### config.mk
export PLATFORM = ihp-sg13g2
export DESIGN_NAME = reg_copy_engine_flat
export DESIGN_NICKNAME = d
export VERILOG_FILES = /design/src/rtl/reg_copy_engine_if.sv /design/src/rtl/reg_copy_engine.sv /design/src/flat_wrapper.sv
export SDC_FILE = /design/constraint.sdc
export NUM_CORES = 1
export LEC_CHECK = 0
export BUFFER_PORTS_ARGS = -buffer_cell sg13g2_buf_2
export CORE_MARGIN = 25
export CORE_UTILIZATION = 35
export CTS_BUF_LIST = sg13g2_buf_4 sg13g2_buf_8
export DETAILED_ROUTE_END_ITERATION = 8
export GPL_TIMING_DRIVEN = 0
export PLACE_DENSITY_LB_ADDON = 0.05
export SLEW_MARGIN = 20
export SYNTH_ARGS = -nofsm -noshare
export SYNTH_HDL_FRONTEND = slang
export SYNTH_SLANG_ARGS = --single-unit
### constraint.sdc
create_clock -name clk -period 2.4 [get_ports clk]
set_input_delay 0.48 -clock clk [delete_from_list [all_inputs] [get_ports clk]]
set_output_delay 0.48 -clock clk [all_outputs]
set_load 0.01 [all_outputs]
### src/rtl/reg_copy_engine_if.sv
// Read and write register-bus interfaces between the copy engine and the interconnect.
// The master drives addr/valid (and data on writes); the slave answers with ready (and data on reads).
interface r_busif #(
    parameter int AW = 8,
    parameter int DW = 32
) ();
    logic [AW-1:0] addr;
    logic          valid;
    logic [DW-1:0] data;
    logic          ready;

    modport master (output addr, output valid, input data, input ready);
    modport slave  (input addr, input valid, output data, output ready);
endinterface

interface w_busif #(
    parameter int AW = 8,
    parameter int DW = 32
) ();
    logic [AW-1:0] addr;
    logic [DW-1:0] data;
    logic          valid;
    logic          ready;

    modport master (output addr, output data, output valid, input ready);
    modport slave  (input addr, input data, input valid, output ready);
endinterface

### src/rtl/reg_copy_engine.sv
// Word-by-word register copy engine: reads a source word, writes it to the
// destination, and repeats strictly forward until length is reached or an abort lands.
module reg_copy_engine #(
    parameter int  REG_DEPTH    = 256,
    parameter int  DATA_WIDTH   = 32,
    localparam int LB_REG_DEPTH = $clog2(REG_DEPTH)
) (
    input  logic                    clk,
    input  logic                    rstn,
    input  logic                    start,
    input  logic [LB_REG_DEPTH-1:0] src_base,
    input  logic [LB_REG_DEPTH-1:0] dst_base,
    input  logic [LB_REG_DEPTH:0]   length,
    input  logic                    abort,
    r_busif.master                  r_m,
    w_busif.master                  w_m,
    output logic                    busy,
    output logic                    done,
    output logic                    aborted,
    output logic [LB_REG_DEPTH:0]   copied
);

    localparam logic [LB_REG_DEPTH:0] DEPTH_W = (LB_REG_DEPTH+1)'(REG_DEPTH);
    localparam logic [LB_REG_DEPTH:0] ONE_W   = (LB_REG_DEPTH+1)'(1);
    localparam logic [LB_REG_DEPTH:0] ZERO_W  = (LB_REG_DEPTH+1)'(0);

    typedef enum logic [1:0] {
        IDLE = 2'd0,
        RD   = 2'd1,
        WR   = 2'd2,
        DONE = 2'd3
    } state_t;

    state_t                  state_r;
    logic [LB_REG_DEPTH-1:0] src_r;
    logic [LB_REG_DEPTH-1:0] dst_r;
    logic [LB_REG_DEPTH:0]   len_r;
    logic [LB_REG_DEPTH:0]   copied_r;
    logic [LB_REG_DEPTH-1:0] r_addr_r;
    logic [LB_REG_DEPTH-1:0] w_addr_r;
    logic [DATA_WIDTH-1:0]   buf_r;
    logic                    r_valid_r;
    logic                    w_valid_r;
    logic                    busy_r;
    logic                    done_r;
    logic                    aborted_r;
    logic                    abort_pend_r;

    logic [LB_REG_DEPTH:0]   len_clamp_s;
    logic [LB_REG_DEPTH:0]   copied_inc_s;
    logic                    stop_s;

    // Requests longer than the register file copy every register exactly once.
    assign len_clamp_s  = (length > DEPTH_W) ? DEPTH_W : length;
    assign copied_inc_s = copied_r + ONE_W;
    assign stop_s       = (copied_inc_s == len_r) || abort_pend_r || abort;

    assign r_m.addr  = r_addr_r;
    assign r_m.valid = r_valid_r;
    assign w_m.addr  = w_addr_r;
    assign w_m.data  = buf_r;
    assign w_m.valid = w_valid_r;
    assign busy      = busy_r;
    assign done      = done_r;
    assign aborted   = aborted_r;
    assign copied    = copied_r;

    // Copy FSM; address adds drop the carry, so wrap relies on REG_DEPTH being a power of two.
    always_ff @(posedge clk) begin
        if (!rstn) begin
            state_r      <= IDLE;
            src_r        <= '0;
            dst_r        <= '0;
            len_r        <= ZERO_W;
            copied_r     <= ZERO_W;
            r_addr_r     <= '0;
            w_addr_r     <= '0;
            buf_r        <= '0;
            r_valid_r    <= 1'b0;
            w_valid_r    <= 1'b0;
            busy_r       <= 1'b0;
            done_r       <= 1'b0;
            aborted_r    <= 1'b0;
            abort_pend_r <= 1'b0;
        end else begin
            case (state_r)
                IDLE: begin
                    done_r <= 1'b0;
                    if (start) begin
                        src_r        <= src_base;
                        dst_r        <= dst_base;
                        len_r        <= len_clamp_s;
                        copied_r     <= ZERO_W;
                        aborted_r    <= 1'b0;
                        abort_pend_r <= 1'b0;
                        busy_r       <= 1'b1;
                        if (length == ZERO_W) begin
                            state_r <= DONE;
                            done_r  <= 1'b1;
                        end else begin
                            state_r   <= RD;
                            r_valid_r <= 1'b1;
                            r_addr_r  <= src_base;
                        end
                    end
                end
                RD: begin
                    if (abort) begin
                        abort_pend_r <= 1'b1;
                    end
                    if (r_valid_r && r_m.ready) begin
                        buf_r     <= r_m.data;
                        r_valid_r <= 1'b0;
                        w_valid_r <= 1'b1;
                        w_addr_r  <= dst_r + copied_r[LB_REG_DEPTH-1:0];
                        state_r   <= WR;
                    end
                end
                WR: begin
                    if (abort) begin
                        abort_pend_r <= 1'b1;
                    end
                    if (w_valid_r && w_m.ready) begin
                        copied_r  <= copied_inc_s;
                        w_valid_r <= 1'b0;
                        if (stop_s) begin
                            state_r   <= DONE;
                            done_r    <= 1'b1;
                            aborted_r <= abort_pend_r || abort;
                        end else begin
                            state_r   <= RD;
                            r_valid_r <= 1'b1;
                            r_addr_r  <= src_r + copied_inc_s[LB_REG_DEPTH-1:0];
                        end
                    end
                end
                DONE: begin
                    done_r       <= 1'b0;
                    busy_r       <= 1'b0;
                    abort_pend_r <= 1'b0;
                    state_r      <= IDLE;
                end
                default: begin
                    state_r   <= IDLE;
                    r_valid_r <= 1'b0;
                    w_valid_r <= 1'b0;
                    busy_r    <= 1'b0;
                    done_r    <= 1'b0;
                end
            endcase
        end
    end

endmodule

### src/flat_wrapper.sv
// flat-port wrapper written by rule: the top's interface ports become plain ports
module reg_copy_engine_flat 
#(
    parameter int  REG_DEPTH    = 256,
    parameter int  DATA_WIDTH   = 32,
    localparam int LB_REG_DEPTH = $clog2(REG_DEPTH)
)
  (clk, rstn, start, src_base, dst_base, length, abort, busy, done, aborted, copied, r_m_addr, r_m_valid, r_m_data, r_m_ready, w_m_addr, w_m_data, w_m_valid, w_m_ready);
  r_busif #(.AW(8), .DW(32)) r_m_i ();
  w_busif #(.AW(8), .DW(32)) w_m_i ();
  input  logic clk;
  input  logic rstn;
  input  logic start;
  input  logic [LB_REG_DEPTH-1:0] src_base;
  input  logic [LB_REG_DEPTH-1:0] dst_base;
  input  logic [LB_REG_DEPTH:0] length;
  input  logic abort;
  output logic busy;
  output logic done;
  output logic aborted;
  output logic [LB_REG_DEPTH:0] copied;
  output wire logic [$bits(r_m_i.addr)-1:0] r_m_addr;
  output wire logic [$bits(r_m_i.valid)-1:0] r_m_valid;
  input wire logic [$bits(r_m_i.data)-1:0] r_m_data;
  input wire logic [$bits(r_m_i.ready)-1:0] r_m_ready;
  output wire logic [$bits(w_m_i.addr)-1:0] w_m_addr;
  output wire logic [$bits(w_m_i.data)-1:0] w_m_data;
  output wire logic [$bits(w_m_i.valid)-1:0] w_m_valid;
  input wire logic [$bits(w_m_i.ready)-1:0] w_m_ready;
  assign r_m_addr = r_m_i.addr;
  assign r_m_valid = r_m_i.valid;
  assign r_m_i.data = r_m_data;
  assign r_m_i.ready = r_m_ready;
  assign w_m_addr = w_m_i.addr;
  assign w_m_data = w_m_i.data;
  assign w_m_valid = w_m_i.valid;
  assign w_m_i.ready = w_m_ready;
  reg_copy_engine #(.REG_DEPTH(REG_DEPTH), .DATA_WIDTH(DATA_WIDTH)) u_core (.clk(clk), .rstn(rstn), .start(start), .src_base(src_base), .dst_base(dst_base), .length(length), .abort(abort), .r_m(r_m_i), .w_m(w_m_i), .busy(busy), .done(done), .aborted(aborted), .copied(copied));
endmodule
# After elaboration in Yosys (flattened, before gate mapping)
# Cells that the tools add are included.
[totals] register_bits=90 inputBits=63 wordCells=90
[op_classes] add_sub_neg=3 magnitude_cmp=1 n_eq_ne=11 mux=37 n_reduce_logical=24
[op_table] op="two-way mux 8 bit" count=4
[op_table] op="two-way mux 9 bit" count=3
[op_table] op="case mux 9 bit (2 select lines)" count=1
[op_table] op="adder 8 bit" count=2
[op_table] op="two-way mux 1 bit" count=16
[op_table] op="case mux 8 bit (2 select lines)" count=1
[op_table] op="AND reduction 3 bit" count=4
[op_table] op="two-way mux 2 bit" count=5
[op_table] op="adder 9 x 1 -> 9 bit, second input constant" count=1
[op_table] op="equality test 9 bit" count=1
[op_table] op="greater-than comparator 9 bit, second input constant" count=1
[op_table] op="zero test 9 bit" count=1
[op_table] op="case mux 1 bit (3 select lines)" count=3
[op_table] op="!= test 2 x 1 -> 1 bit, second input constant" count=4
[op_table] op="case mux 2 bit (4 select lines)" count=1
[op_table] op="AND reduction 2 bit" count=4
[op_table] op="!= test 2 bit, second input constant" count=3
[op_table] op="case mux 1 bit (2 select lines)" count=3
[op_table] op="AND reduction 6 bit" count=1
[op_table] op="nonzero test 2 bit" count=3
[op_table] op="nonzero test 3 bit" count=2
[op_table] op="AND reduction 5 bit" count=1
[op_table] op="equality test 2 bit, second input constant" count=2
[op_table] op="AND reduction 4 bit" count=1
[op_table] op="other kinds (5)" count=8

# Logic depth before layout (Yosys ltp)
# Gate-level depths: netlist of the first run.
[logic_depth] word_depth=7 ltp_mapped=13 depth_no_buf=8

# Worst setup path before layout of the first run
# OpenSTA, ideal clock, no wires.
[synth_path] path_kind="register -> register" start="register u_core.copied_r[3], in the netlist u_core.copied[3]" end="register u_core.r_addr_r[4], in the netlist u_core.r_m.addr[4]" setup_ps=126 arrival_time_ps=1515 slack_ps=759 path_stages_with_launch=13 n_path_buf=4 cell_sequence="dfrbpq_1 buf_8 and4_1 nand4_1 xnor2_1 o21ai_1 or4_1 buf_4 a21o_2 buf_8 buf_16 nand2b_1 a21oi_1"
[synth_via] elab_chain_cells=6 elab_cells_between_ends=10
[synth_lines] item="start, declared" line="reg_copy_engine.sv:38" source="logic [LB_REG_DEPTH:0] copied_r;"
[synth_lines] item="start signal, assigned" line="reg_copy_engine.sv:124" source="copied_r <= copied_inc_s;"
[synth_lines] item="adder 9 x 1 -> 9 bit *" line="reg_copy_engine.sv:55" source="assign copied_inc_s = copied_r + ONE_W;"
[synth_lines] item="parallel branches: the longest is 5 deep, another holds adder 8 bit"
[synth_lines] item="end signal, assigned" line="reg_copy_engine.sv:103" source="r_addr_r <= src_base;"
[synth_lines] item="end signal, assigned" line="reg_copy_engine.sv:133" source="r_addr_r <= src_r + copied_inc_s[LB_REG_DEPTH-1:0];"
[synth_lines] item="end, declared" line="reg_copy_engine.sv:39" source="logic [LB_REG_DEPTH-1:0] r_addr_r;"
# Every way passes the cells marked *. The select of a mux whose other input is x is not followed.
# A chain may end at the register's enable or synchronous reset.

# Final worst setup path of the first run
[layout_path] start="register u_core.copied_r[1], in the netlist u_core.copied[1]" end="register u_core.r_addr_r[7], in the netlist u_core.r_m.addr[7]"
# The elaborated chain is that of the path after synthesis.

==> results.md, run 1 <==
- Commonest non-fill, non-tap cells in the layout: sg13g2_buf_2 (128), sg13g2_nand2_1 (107), sg13g2_dfrbpq_1 (90), sg13g2_tiehi (90), sg13g2_buf_1 (80)
- Worst Path Max Fanout: 8
- Number of buffers inserted during clock tree synthesis: 17
- Peak-usage layer in the global routing report: Metal2
- Reg clk slew, reported paths: 30 ps
- Vias per inst: 5.426
- Number of max-cap violations: 0
- Violations in the final reports: fanout limit
- # IOs: roughly 130
- Later-pin clock latency in the skew report: 240 ps
- Clock tree root buffer cell: sg13g2_buf_8
- Data required time of the critical path: between 2000 and 2500 ps
- Number of global-route vias before repair: 5080
- Average wire per cell in the routed design: 26.67 µm
- Switching share of power: ~17%
- Core Region: approximately 27000 µm²
- Worst IR drop on VDD: about 0.0063 V
- Final layout net count: between 900 and 1000
- Relative slew slack: 83.26%
- F_max: 461.5 MHz
- First-pass GRT wire length: 35.88 mm
- Post-Syn Area: 9449 µm²
- Dominant synthesized flop cell: sg13g2_dfrbpq_1
- Start-to-end type of the worst setup path: flop to flop
- Cells after Synth: roughly 630
- Count of routing violations after the opening detailed-route iteration: 232
- Cells after DPL: 874
- Antenna violations before repair: 0
- Vertical die dimension: ~210 µm
- Count of final setup violators: 0
- Areal power density over the cells: 279.7 nW/µm²
- Starting density of the core: between 30% and 40%
- Global Route Metal2 Usage: 17.80%
- Shortest clock period the worst path allows after layout: roughly 2200 ps
- Category of the worst setup path launch point: flop
- CTS max path bufs: 2
- Syn avg cell area: 15.09 µm²
- DR WL Metal4: 460 µm
- Crit path DAT: 2260 ps
- Count of clock tree sinks: 90
- Via count of the routed design: around 5000
- Proportion of power drawn by flip-flops and latches: 63.5%
- Layout Skew: 7.019 ps
- Final routed DRC violation total: 0
- Overall global routing resource usage: 7.068%
- Total wire length after detailed routing: 23.92 mm
- Hold Violations, Final: 0
- Sequential cell area fraction in the yosys report: 46.66%
- Summed negative setup slack over all endpoints: 0 ps
- Net Switching: 0.0005775 W
- Static leakage power: 956.5 nW
- Antenna-violating nets left: 0
- Post-detailed-placement cell area: 11470 µm²
- Cell Rows: 43
- Hold buffer count at CTS: 0
- Share of the clock period used by the worst path: about nine tenths
- Wire length on Metal3: 10.60 mm
- Transition time of the tightest slew-check pin: 419.8 ps
- Die Width: between 200 and 250 µm
- Max-fanout violation count: 1
- Setup bufs post-CTS: 0
- Total routed wire length on the Metal2 layer: 12.86 mm
- Setup repair after global routing missed its margin: false
- Ant diodes: 0
- Remaining Overflow, GRT: 0
- Post-CTS Resized: 0
- Metal4 Use GR: 0%
- Die ar.: 45930 µm²
- Final Max Tran Viols: 0
- Layout overhead on the synthesized area: 25.98%
- Number of storage elements in the synthesis netlist: 90
- TritonCTS clock tree: built
- Final Wtd Congestion: 0.5634
- Pin count of the biggest net entering global routing: 17
- Worst min-delay path class: flop to flop
- Share of total power in combinational logic: 8.7%
- Post-route design area: 11900 µm²
- CTS H-tree lvls: 4
- Number of warning messages in the yosys log: 1
- Most common cell after layout, fill and taps aside: sg13g2_buf_2
- Count of input and output buffers: 122
- CP endpoint kind: flop
- Status: complete, but fails checks
- Tap cell count: 0
- Share of layout cells above drive strength 1: 17.17%
- Final Non-Filler Cells: 897
- HPWL after DPL: 19.96 mm
- Number of detailed-route iterations in the first pass: 4
- Metal3 Usage GRT: 11.18%
- Share of total power in the clock network: 27.8%
- Unique masters post-synth: 34
- Cell-internal power: 0.002751 W
synthesized netlist by cell type (2+ instances only):
cell | count | area share (%)
sg13g2_a21o_1 | 7 | 0.94
sg13g2_a21oi_1 | 74 | 7.1
sg13g2_a221oi_1 | 7 | 1.1
sg13g2_a22oi_1 | 7 | 0.80
sg13g2_and2_1 | 29 | 2.8
sg13g2_and3_1 | 4 | 0.54
sg13g2_buf_1 | 43 | 3.3
sg13g2_buf_2 | 6 | 0.58
sg13g2_buf_4 | 3 | 0.46
sg13g2_buf_8 | 2 | 0.50
sg13g2_dfrbpq_1 | 90 | 47
sg13g2_inv_1 | 20 | 1.2
sg13g2_mux2_1 | 22 | 4.2
sg13g2_nand2_1 | 107 | 8.2
sg13g2_nand2b_1 | 7 | 0.67
sg13g2_nand3_1 | 15 | 1.4
sg13g2_nand3b_1 | 4 | 0.54
sg13g2_nand4_1 | 8 | 0.92
sg13g2_nor2_1 | 50 | 3.8
sg13g2_nor2b_1 | 11 | 1.1
sg13g2_nor3_1 | 23 | 2.2
sg13g2_nor4_1 | 3 | 0.35
sg13g2_o21ai_1 | 36 | 3.5
sg13g2_or2_1 | 6 | 0.58
sg13g2_or3_1 | 2 | 0.27
sg13g2_xnor2_1 | 25 | 3.8
sg13g2_xor2_1 | 8 | 1.2
power groups by stage:
stage	clock (W)	sequential [W]	combinational (W)
after floorplan	0	0.00213	0.000175
after global placement	0	0.00213	0.000278
after detailed placement	0	0.00213	0.000292
after CTS	0.000957	0.00211	0.000294
after global routing	0.00101	0.00212	0.000326
final	0.000926	0.00211	0.000290
cells by family after synthesis:
group | share of synthesized area [%]
AO/OA/AOI/OAI | 13.53
XOR/XNOR | 5.069
buffers and inverters | 6.471
flip-flops | 46.66
multiplexers | 4.224
other | 0.07681
AND/OR/NAND/NOR | 23.96
cell type report:
type	count	area, µm²
repair buffers	159	1375
inverters	20	108.9
tie cells	90	653.2
flip-flops and latches	90	4409
clock buffers	17	401.0
clock inverters	6	32.66
plain buffers	55	502.6
multi-input cells	460	4422
fillers	1723	14700
metrics by stage:
| stage | hold slack [ps] | setup WS (ps) | utilization [%] | total power [W] |
|---|---|---|---|---|
| 3_3_place_gp | 280.3 | 503.3 | 42.11 | 0.002411 |
| 2_1_floorplan | 266.4 | 758.8 | - | 0.002309 |
| 5_1_grt | 314.3 | 66.45 | 44.75 | 0.003456 |
| 6_report | 294.4 | 233.4 | 44.75 | 0.003329 |
| 4_1_cts | 299.1 | 220.5 | 44.75 | 0.003364 |
| 3_5_place_dp | 289.4 | 251.7 | 43.12 | 0.002426 |
sequential cells by signal, indices dropped and copies added (netlist names):
register	count
u_core.done	1
u_core.state_r	2
u_core.abort_pend_r	1
u_core.copied	9
u_core.r_m.addr	8
u_core.dst_r	8
u_core.w_m.addr	8
u_core.busy	1
u_core.aborted	1
u_core.w_m.data	32
u_core.src_r	8
u_core.r_m.valid	1
u_core.len_r	9
u_core.w_m.valid	1
path summary, 6_finish.rpt:
check,startpoint,end,slack (ps),cells past startpoint
hold / removal,u_core.w_m.data[21]$_SDFFE_PN0P_,u_core.w_m.data[21]$_SDFFE_PN0P_,290,2
setup reg to reg,u_core.copied[1]$_SDFFE_PN0P_,u_core.r_m.addr[7]$_SDFFE_PN0P_,230,14
setup / recovery,u_core.copied[1]$_SDFFE_PN0P_,u_core.r_m.addr[7]$_SDFFE_PN0P_,230,14
hold reg to reg,u_core.w_m.data[21]$_SDFFE_PN0P_,u_core.w_m.data[21]$_SDFFE_PN0P_,290,2
critical path: stages (launching register included):
cell and delay (ps):
sg13g2_dfrbpq_1 190, sg13g2_buf_4 110, sg13g2_and4_1 200, sg13g2_buf_2 120, sg13g2_buf_1 190, sg13g2_a21oi_1 110
sg13g2_a221oi_1 170, sg13g2_or4_1 170, sg13g2_buf_4 120, sg13g2_a21o_2 110, sg13g2_buf_8 80, sg13g2_buf_16 70
sg13g2_buf_1 160, sg13g2_nand3_1 120, sg13g2_o21ai_1 110
routing by layer:
metal,vias up,share of wire (%)
Metal1,2616,-
Metal2,2178,54
Metal3,73,44
Metal4,0,1.9
Metal5,-,0
Power figures use the tool's default switching activity.
==> run 2, diff against run 1 <==
--- a/config.mk
+++ b/config.mk
@@ -5,13 +5,13 @@
 export SDC_FILE = /design/constraint.sdc
 export NUM_CORES = 1
 export LEC_CHECK = 0
+export ABC_AREA = 1
 export BUFFER_PORTS_ARGS = -buffer_cell sg13g2_buf_2
 export CORE_MARGIN = 25
 export CORE_UTILIZATION = 35
 export CTS_BUF_LIST = sg13g2_buf_4 sg13g2_buf_8
 export DETAILED_ROUTE_END_ITERATION = 8
 export GPL_TIMING_DRIVEN = 0
-export PLACE_DENSITY_LB_ADDON = 0.05
 export SLEW_MARGIN = 20
 export SYNTH_ARGS = -nofsm -noshare
 export SYNTH_HDL_FRONTEND = slang
==> results.md, run 2 <==
- HPWL after DPL: between 15 and 20 mm
- Most common library cells after synthesis: sg13g2_dfrbpq_1 (90), sg13g2_inv_1 (82), sg13g2_a21oi_1 (80)
- Clock tree root buffer cell: sg13g2_buf_8
- Cells after Synth: 536
- Total wire length after detailed routing: 20.62 mm
- Dominant cells by area after synthesis: sg13g2_dfrbpq_1 (53%), sg13g2_a21oi_1 (8.8%), sg13g2_o21ai_1 (8.7%)
- Wire length on Metal3: 10.21 mm
- Crit path DAT: 2320 ps
- Delay contributed by the slowest stage of the critical path: 220 ps
- Transition time of the tightest slew-check pin: 293.6 ps
- CP endpoint kind: flop
- Cell class contributing the biggest share of worst-path delay: simple AND/OR/NAND/NOR gates
- Count of final setup violators: 0
- CTS max path bufs: 2
- Share of total power in the clock network: 26.1%
- Setup repair after global routing missed its margin: false
- Library cell with the highest instance count after synthesis: sg13g2_dfrbpq_1
- # IOs: roughly 130
- Sequential cell area fraction in the yosys report: roughly 53%
- Violations in the final reports: fanout limit
- Data required time of the critical path: 2510 ps
- Average wire per cell in the routed design: 25.71 µm
- CTS H-tree lvls: 4
- Register-to-Register Path Depth: 21
- Worst min-delay path class: flop to flop
- Hold Violations, Final: 0
- Number of max-cap violations: 0
- Antenna violations before repair: 0
- Total power: 0.003491 W
- Number of warning messages in the yosys log: 1
- Tap cell count: 0
- Share of layout cells above drive strength 1: between 15 and 20%
- Vertical die dimension: about 200 µm
- Max-fanout violation count: 1
- Terminus of the critical flop-to-flop path: u_core.r_m.addr[5]$_SDFFE_PN0P_
- Final layout net count: 861
- Die ar.: 41550 µm²
- Cell Rows: 40
- Most common cell after layout, fill and taps aside: sg13g2_buf_2
- Pin count of the biggest net entering global routing: 17
- Flip-flop count of the largest register, all copies and words added: 32
- Relative slew slack: about nine tenths
- Areal power density over the cells: 325.8 nW/µm²
- Post-Route Hold Slack: 297.5 ps
- Net Switching: ~0.00066 W
- Core Region: 23150 µm²
- Status: complete, but fails checks
- Share of the clock period used by the worst path: between 90 and 100%
- Launch instance of the worst min-delay path: u_core.busy$_SDFFE_PN0P_
- Critical path's most frequent cell: sg13g2_nand2_2
- Layout Skew: about 2.3 ps
- Shortest clock period the worst path allows after layout: 2208 ps
- Overall global routing resource usage: 6.742%
- Via count of the routed design: around 4100
- Final Wtd Congestion: 0.5745
- Count of input and output buffers: 123
- Worst IR drop on VDD: 0.003483 V
- Start-to-end type of the worst setup path: flop to flop
- Reg2reg start: u_core.copied[0]$_SDFFE_PN0P_
- Static leakage power: roughly 820 nW
- F_max: 452.9 MHz
- Worst Hold Endpoint: u_core.busy$_SDFFE_PN0P_
- Buf/Inv on CP: 5
- Post-Syn Area: 8285 µm²
- Number of buffers inserted during clock tree synthesis: 17
- Area leader, netlist: sg13g2_dfrbpq_1
- Cell-internal power: 0.002832 W
- Share of total power in combinational logic: 10.9%
- Worst Path Max Fanout: 8
- Number of storage elements in the synthesis netlist: 90
- Ant diodes: 0
- Unique masters post-synth: 27
- DR WL Metal4: 415 µm
- Later-pin clock latency in the skew report: 230 ps
- Crit path max-delay cell type: sg13g2_dfrbpq_1
- First-pass GRT wire length: 30.81 mm
- Category of the worst setup path launch point: flop
- Final Max Tran Viols: 0
- Switching share of power: 18.84%
- Final routed DRC violation total: 0
- Remaining Overflow, GRT: 0
- Crit path cell chain: buf_16, buf_2, nand3_1, buf_1, nand2_1, xnor2_1, nand3_1, nor2_1, nand2_1, nor2_1, nand2_1, nor2_1, nand2_2, nand2_2, nand2_2, nand2_2, nor2_2, buf_8, buf_2, o21ai_1, a21oi_2
- Count of clock tree sinks: 90
- Count of routing violations after the opening detailed-route iteration: 170
- Flop-to-flop setup slack: 190 ps
- Total routed wire length on the Metal2 layer: 9.997 mm
- Number of instances on the worst hold path: 2
- Summed negative setup slack over all endpoints: 0 ps
- Antenna-violating nets left: 0
- Number of detailed-route iterations in the first pass: 4
- Reg clk slew, reported paths: around 30 ps
- Dominant synthesized flop cell: sg13g2_dfrbpq_1
- Proportion of power drawn by flip-flops and latches: 62.9%
- TritonCTS clock tree: built
- Proportion of netlist area held by the largest area contributor: 53.22%
- Number of global-route vias before repair: 4420
- Die Width: roughly 200 µm
- Commonest non-fill, non-tap cells in the layout: sg13g2_buf_2 (127), sg13g2_dfrbpq_1 (90), sg13g2_tiehi (90), sg13g2_inv_1 (88), sg13g2_a21oi_1 (80)
- Starting density of the core: 35.78%
- Vias per inst: slightly above 5
- Syn avg cell area: 15.46 µm²
- Layout overhead on the synthesized area: 29.35%
==> run 2: cell count changes after synthesis, moves of 20 or more <==
cell,before,now
sg13g2_and2_1,29,2
sg13g2_buf_1,43,23
sg13g2_mux2_1,22,0
sg13g2_nand2_1,107,52
sg13g2_inv_1,20,82
sg13g2_o21ai_1,36,79
==> run 2: cell families (layout without fill, tap and decap cells) <==
kind of cell           count (synthesis)  in the layout  synth area share (%)
AO/OA/AOI/OAI                        179            179                 20.16
buffers and inverters                112            289                 9.090
other                                  1             90               0.08761
AND/OR/NAND/NOR                      121            121                 11.65
flip-flops                            90             90                 53.22
XOR/XNOR                              33             33                 5.782
==> run 2: power groups by stage <==
| stage | Combinational, W | Sequential, W | Clock, W |
|---|---|---|---|
| global placement | 0.000362 | 0.00221 | 0 |
| detailed placement | 0.000382 | 0.00222 | 0 |
| CTS | 0.000384 | 0.00220 | 0.000940 |
| finish | 0.000382 | 0.00220 | 0.000913 |
| global route | 0.000431 | 0.00220 | 0.000997 |
| floorplan | 0.000211 | 0.00222 | 0 |
==> run 2: timing repair <==
item	in CTS	in global routing
hold endpoints to repair	0	0
hold buffers	0	0
pin swaps	1	2
setup buffers	1	3
cloned	0	0
setup endpoints to repair	5	5
gates resized for setup	2	0
==> run 2: worst max path at each step <==
stage | from | to | slack, ps | cells after the start
detailed placement | u_core.copied[0]$_SDFFE_PN0P_ | u_core.r_m.addr[5]$_SDFFE_PN0P_ | -130 | 17
global route | u_core.copied[0]$_SDFFE_PN0P_ | u_core.r_m.addr[5]$_SDFFE_PN0P_ | 10 | 21
global placement | u_core.copied[0]$_SDFFE_PN0P_ | u_core.r_m.addr[4]$_SDFFE_PN0P_ | 380 | 15
finish | u_core.copied[0]$_SDFFE_PN0P_ | u_core.r_m.addr[5]$_SDFFE_PN0P_ | 190 | 21
floorplan | u_core.copied[0]$_SDFFE_PN0P_ | u_core.r_m.addr[4]$_SDFFE_PN0P_ | 630 | 15
CTS | u_core.copied[0]$_SDFFE_PN0P_ | u_core.r_m.addr[4]$_SDFFE_PN0P_ | 100 | 17
==> run 2: layout make-up <==
type	instances	area, µm²
plain buffers	30	306.6
clock buffers	17	401.0
clock inverters	6	32.66
fillers	1441	12440
inverters	82	446.3
multi-input cells	333	3115
flip-flops and latches	90	4409
tie cells	90	653.2
repair buffers	154	1352
==> run 2: metal layers <==
| metal | GRT usage (%) | part of all wire (%) |
|---|---|---|
| Metal4 | 0.06328 | 2.0 |
| Metal3 | 11.95 | 50 |
| Metal2 | 15.27 | 48 |
| Metal5 | 0 | 0 |
==> run 2: worst reg2reg max path, stage delays in order, from the launching register on <==
cell and delay [ps]:
sg13g2_dfrbpq_1 220, sg13g2_buf_16 100, sg13g2_buf_2 140, sg13g2_nand3_1 180, sg13g2_buf_1 150, sg13g2_nand2_1 110
sg13g2_xnor2_1 110, sg13g2_nand3_1 90, sg13g2_nor2_1 70, sg13g2_nand2_1 50, sg13g2_nor2_1 70, sg13g2_nand2_1 50
sg13g2_nor2_1 80, sg13g2_nand2_2 70, sg13g2_nand2_2 40, sg13g2_nand2_2 50, sg13g2_nand2_2 50, sg13g2_nor2_2 50
sg13g2_buf_8 90, sg13g2_buf_2 130, sg13g2_o21ai_1 140, sg13g2_a21oi_2 40
==> run 2: through the flow <==
stage | utilization, % | worst slack, ps | cells | instance area [µm²]
final | 46.29 | 192.0 | 802 | 10720
after global routing | 46.29 | 10.57 | 802 | 10720
after CTS | 46.16 | 96.15 | 799 | 10690
after detailed placement | 44.24 | -127.6 | 775 | 10240
after global placement | 43.39 | 378.8 | 748 | 10050
after floorplan | - | 630.7 | 625 | 8930
==> run 3, diff against run 2 <==
--- a/config.mk
+++ b/config.mk
@@ -12,6 +12,7 @@
 export CTS_BUF_LIST = sg13g2_buf_4 sg13g2_buf_8
 export DETAILED_ROUTE_END_ITERATION = 8
 export GPL_TIMING_DRIVEN = 0
+export PLACE_DENSITY_LB_ADDON = 0.08
 export SLEW_MARGIN = 20
 export SYNTH_ARGS = -nofsm -noshare
 export SYNTH_HDL_FRONTEND = slang
==> results.md, run 3 (synthesis gave the netlist of run 2 again) <==
- Status: complete, but fails checks
- Violations in the final reports: fanout limit
- Worst min-delay path class: flop to flop
- Count of input and output buffers: 123
- Die ar.: ~42000 µm²
- Total power: 0.003497 W
- First-pass GRT wire length: approximately 31 mm
- Start-to-end type of the worst setup path: flop to flop
- Crit path cell chain: buf_16, buf_4, nand3_1, buf_2, buf_1, nand2_1, xnor2_1, nand3_1, nor2_1, nand2_1, nor2_1, nand2_1, nor2_2, nand2_2, nand2_2, nand2_2, nand2_2, nor2_2, buf_8, buf_2, o21ai_1, a21oi_2
- Vias per inst: ~5.2
- # IOs: roughly 130
- Flip-flop count of the largest register, all copies and words added: 32
- Relative slew slack: 88.50%
- Commonest non-fill, non-tap cells in the layout: sg13g2_buf_2 (127), sg13g2_tiehi (90), sg13g2_dfrbpq_1 (89), sg13g2_inv_1 (88), sg13g2_a21oi_1 (80)
- Count of clock tree sinks: 90
- TritonCTS clock tree: built
- Category of the worst setup path launch point: flop
- Final design utilization: between 40% and 50%
- Wire length on Metal3: 9.625 mm
- Worst Setup Slack, final: between 150 and 200 ps
- Transition time of the tightest slew-check pin: ~290 ps
- Max-fanout violation count: 1
- Pin count of the biggest net entering global routing: 17
- Share of the clock period used by the worst path: a little over 90%
- Number of global-route vias before repair: around 4300
- Summed negative setup slack over all endpoints: 0 ps
- Tap cell count: 0
- Worst IR drop on VDD: 0.006001 V
- Flop-to-flop setup slack: 190 ps
- Starting density of the core: 35.78%
- Overall global routing resource usage: 6.802%
- Number of buffers inserted during clock tree synthesis: 17
- Hold buffer count at CTS: 0
- Delay contributed by the slowest stage of the critical path: 210 ps
- Static leakage power: roughly 820 nW
- F_max: 451.9 MHz
- Vertical die dimension: 203.9 µm
- Hold Violations, Final: 0
- Layout Skew: 3.268 ps
- Core Region: 23150 µm²
- Cell class contributing the biggest share of worst-path delay: simple AND/OR/NAND/NOR gates
- Cell Rows: 40
- Worst Path Max Fanout: 8
- Via count of the routed design: 4175
- Storage cell area: 4411 µm²
- CTS H-tree lvls: 4
- Filler cell count in the final layout: 1452
- Antenna-violating nets left: 0
- Area of the multi-input gates: 3119 µm²
- Shortest clock period the worst path allows after layout: 2213 ps
- Most common cell after layout, fill and taps aside: sg13g2_buf_2
- HPWL after DPL: 17.07 mm
- Reg clk slew, reported paths: 30 ps
- Average wire per cell in the routed design: around 26 µm
- Share of layout cells above drive strength 1: 20.42%
- Final Wtd Congestion: 0.5568
- Final Max Tran Viols: 0
- Clock tree root buffer cell: sg13g2_buf_8
- Areal power density over the cells: 325.5 nW/µm²
- Crit path DAT: 2320 ps
- Pre-CTS setup slack: -203.2 ps
- Setup repair after global routing missed its margin: false
- DR WL Metal4: 274 µm
- Count of routing violations after the opening detailed-route iteration: about 200
- CTS max path bufs: 2
- Number of max-cap violations: 0
- Total routed wire length on the Metal2 layer: 11.07 mm
- Ant diodes: 0
- Buf/Inv on CP: 6
- Layout overhead on the synthesized area: 29.68%
- Post-detailed-placement cell area: just over 10000 µm²
- Total wire length after detailed routing: 20.98 mm
- Post-route design area: roughly 11000 µm²
- CP endpoint kind: flop
- Final routed DRC violation total: 0
- Critical path's most frequent cell: sg13g2_nand2_2
- Data required time of the critical path: 2510 ps
- Antenna violations before repair: 0
- Number of detailed-route iterations in the first pass: 4
- Crit path max-delay cell type: sg13g2_dfrbpq_2
- Final layout net count: between 800 and 900
- Remaining Overflow, GRT: 0
- Die Width: 203.9 µm
- Later-pin clock latency in the skew report: 230 ps
- Count of final setup violators: 0
==> run 3: timing repair <==
item                                    in CTS  in global routing
resized for setup                            1                  4
setup buffers                                4                  1
endpoints found under the setup margin       5                  5
pin swaps                                    2                  2
==> run 3: cell type report <==
type | instances | area share (%)
clock inverters | 6 | 0.3040
tie cells | 90 | 6.080
repair buffers | 155 | 12.78
flip-flops and latches | 90 | 41.06
multi-input cells | 333 | 29.03
inverters | 82 | 4.155
clock buffers | 17 | 3.732
plain buffers | 30 | 2.854
==> run 3: per-layer routing <==
metal	GRT usage, %	share of wire (%)	vias up
Metal1	-	-	2272
Metal2	16.46	53	1858
Metal3	11.28	46	43
Metal4	0	1.3	2
Metal5	0	0.014	-
==> run 3: power by group <==
part	internal [W]	total (W)	switching, W
sequential	0.00216	0.00220	0.0000385
combinational	0.000149	0.000384	0.000234
clock	0.000523	0.000915	0.000391
==> run 3: through the flow <==
stage               cells  hold slack [ps]
finish                803            296.2
global route          803            317.2
CTS                   802            306.5
detailed placement    775            297.0
global placement      748            288.2
floorplan             625            273.7
==> run 3: final timing paths <==
| kind | depth (start not counted) | end | from |
|---|---|---|---|
| worst max register to register | 22 | u_core.r_m.addr[4]$_SDFFE_PN0P_ | u_core.copied[0]$_SDFFE_PN0P_ |
| worst min-delay path | 2 | u_core.busy$_SDFFE_PN0P_ | u_core.busy$_SDFFE_PN0P_ |
| worst max-delay path | 22 | u_core.r_m.addr[4]$_SDFFE_PN0P_ | u_core.copied[0]$_SDFFE_PN0P_ |
| worst min register to register | 2 | u_core.busy$_SDFFE_PN0P_ | u_core.busy$_SDFFE_PN0P_ |
==> run 3: tightest hold or removal path, delay by kind of cell (launching register included) <==
| kind | cells | cell delay (ps) |
|---|---|---|
| flops | 1 | 180 |
| compound gates | 1 | 50 |
| buf+inv | 1 | 30 |
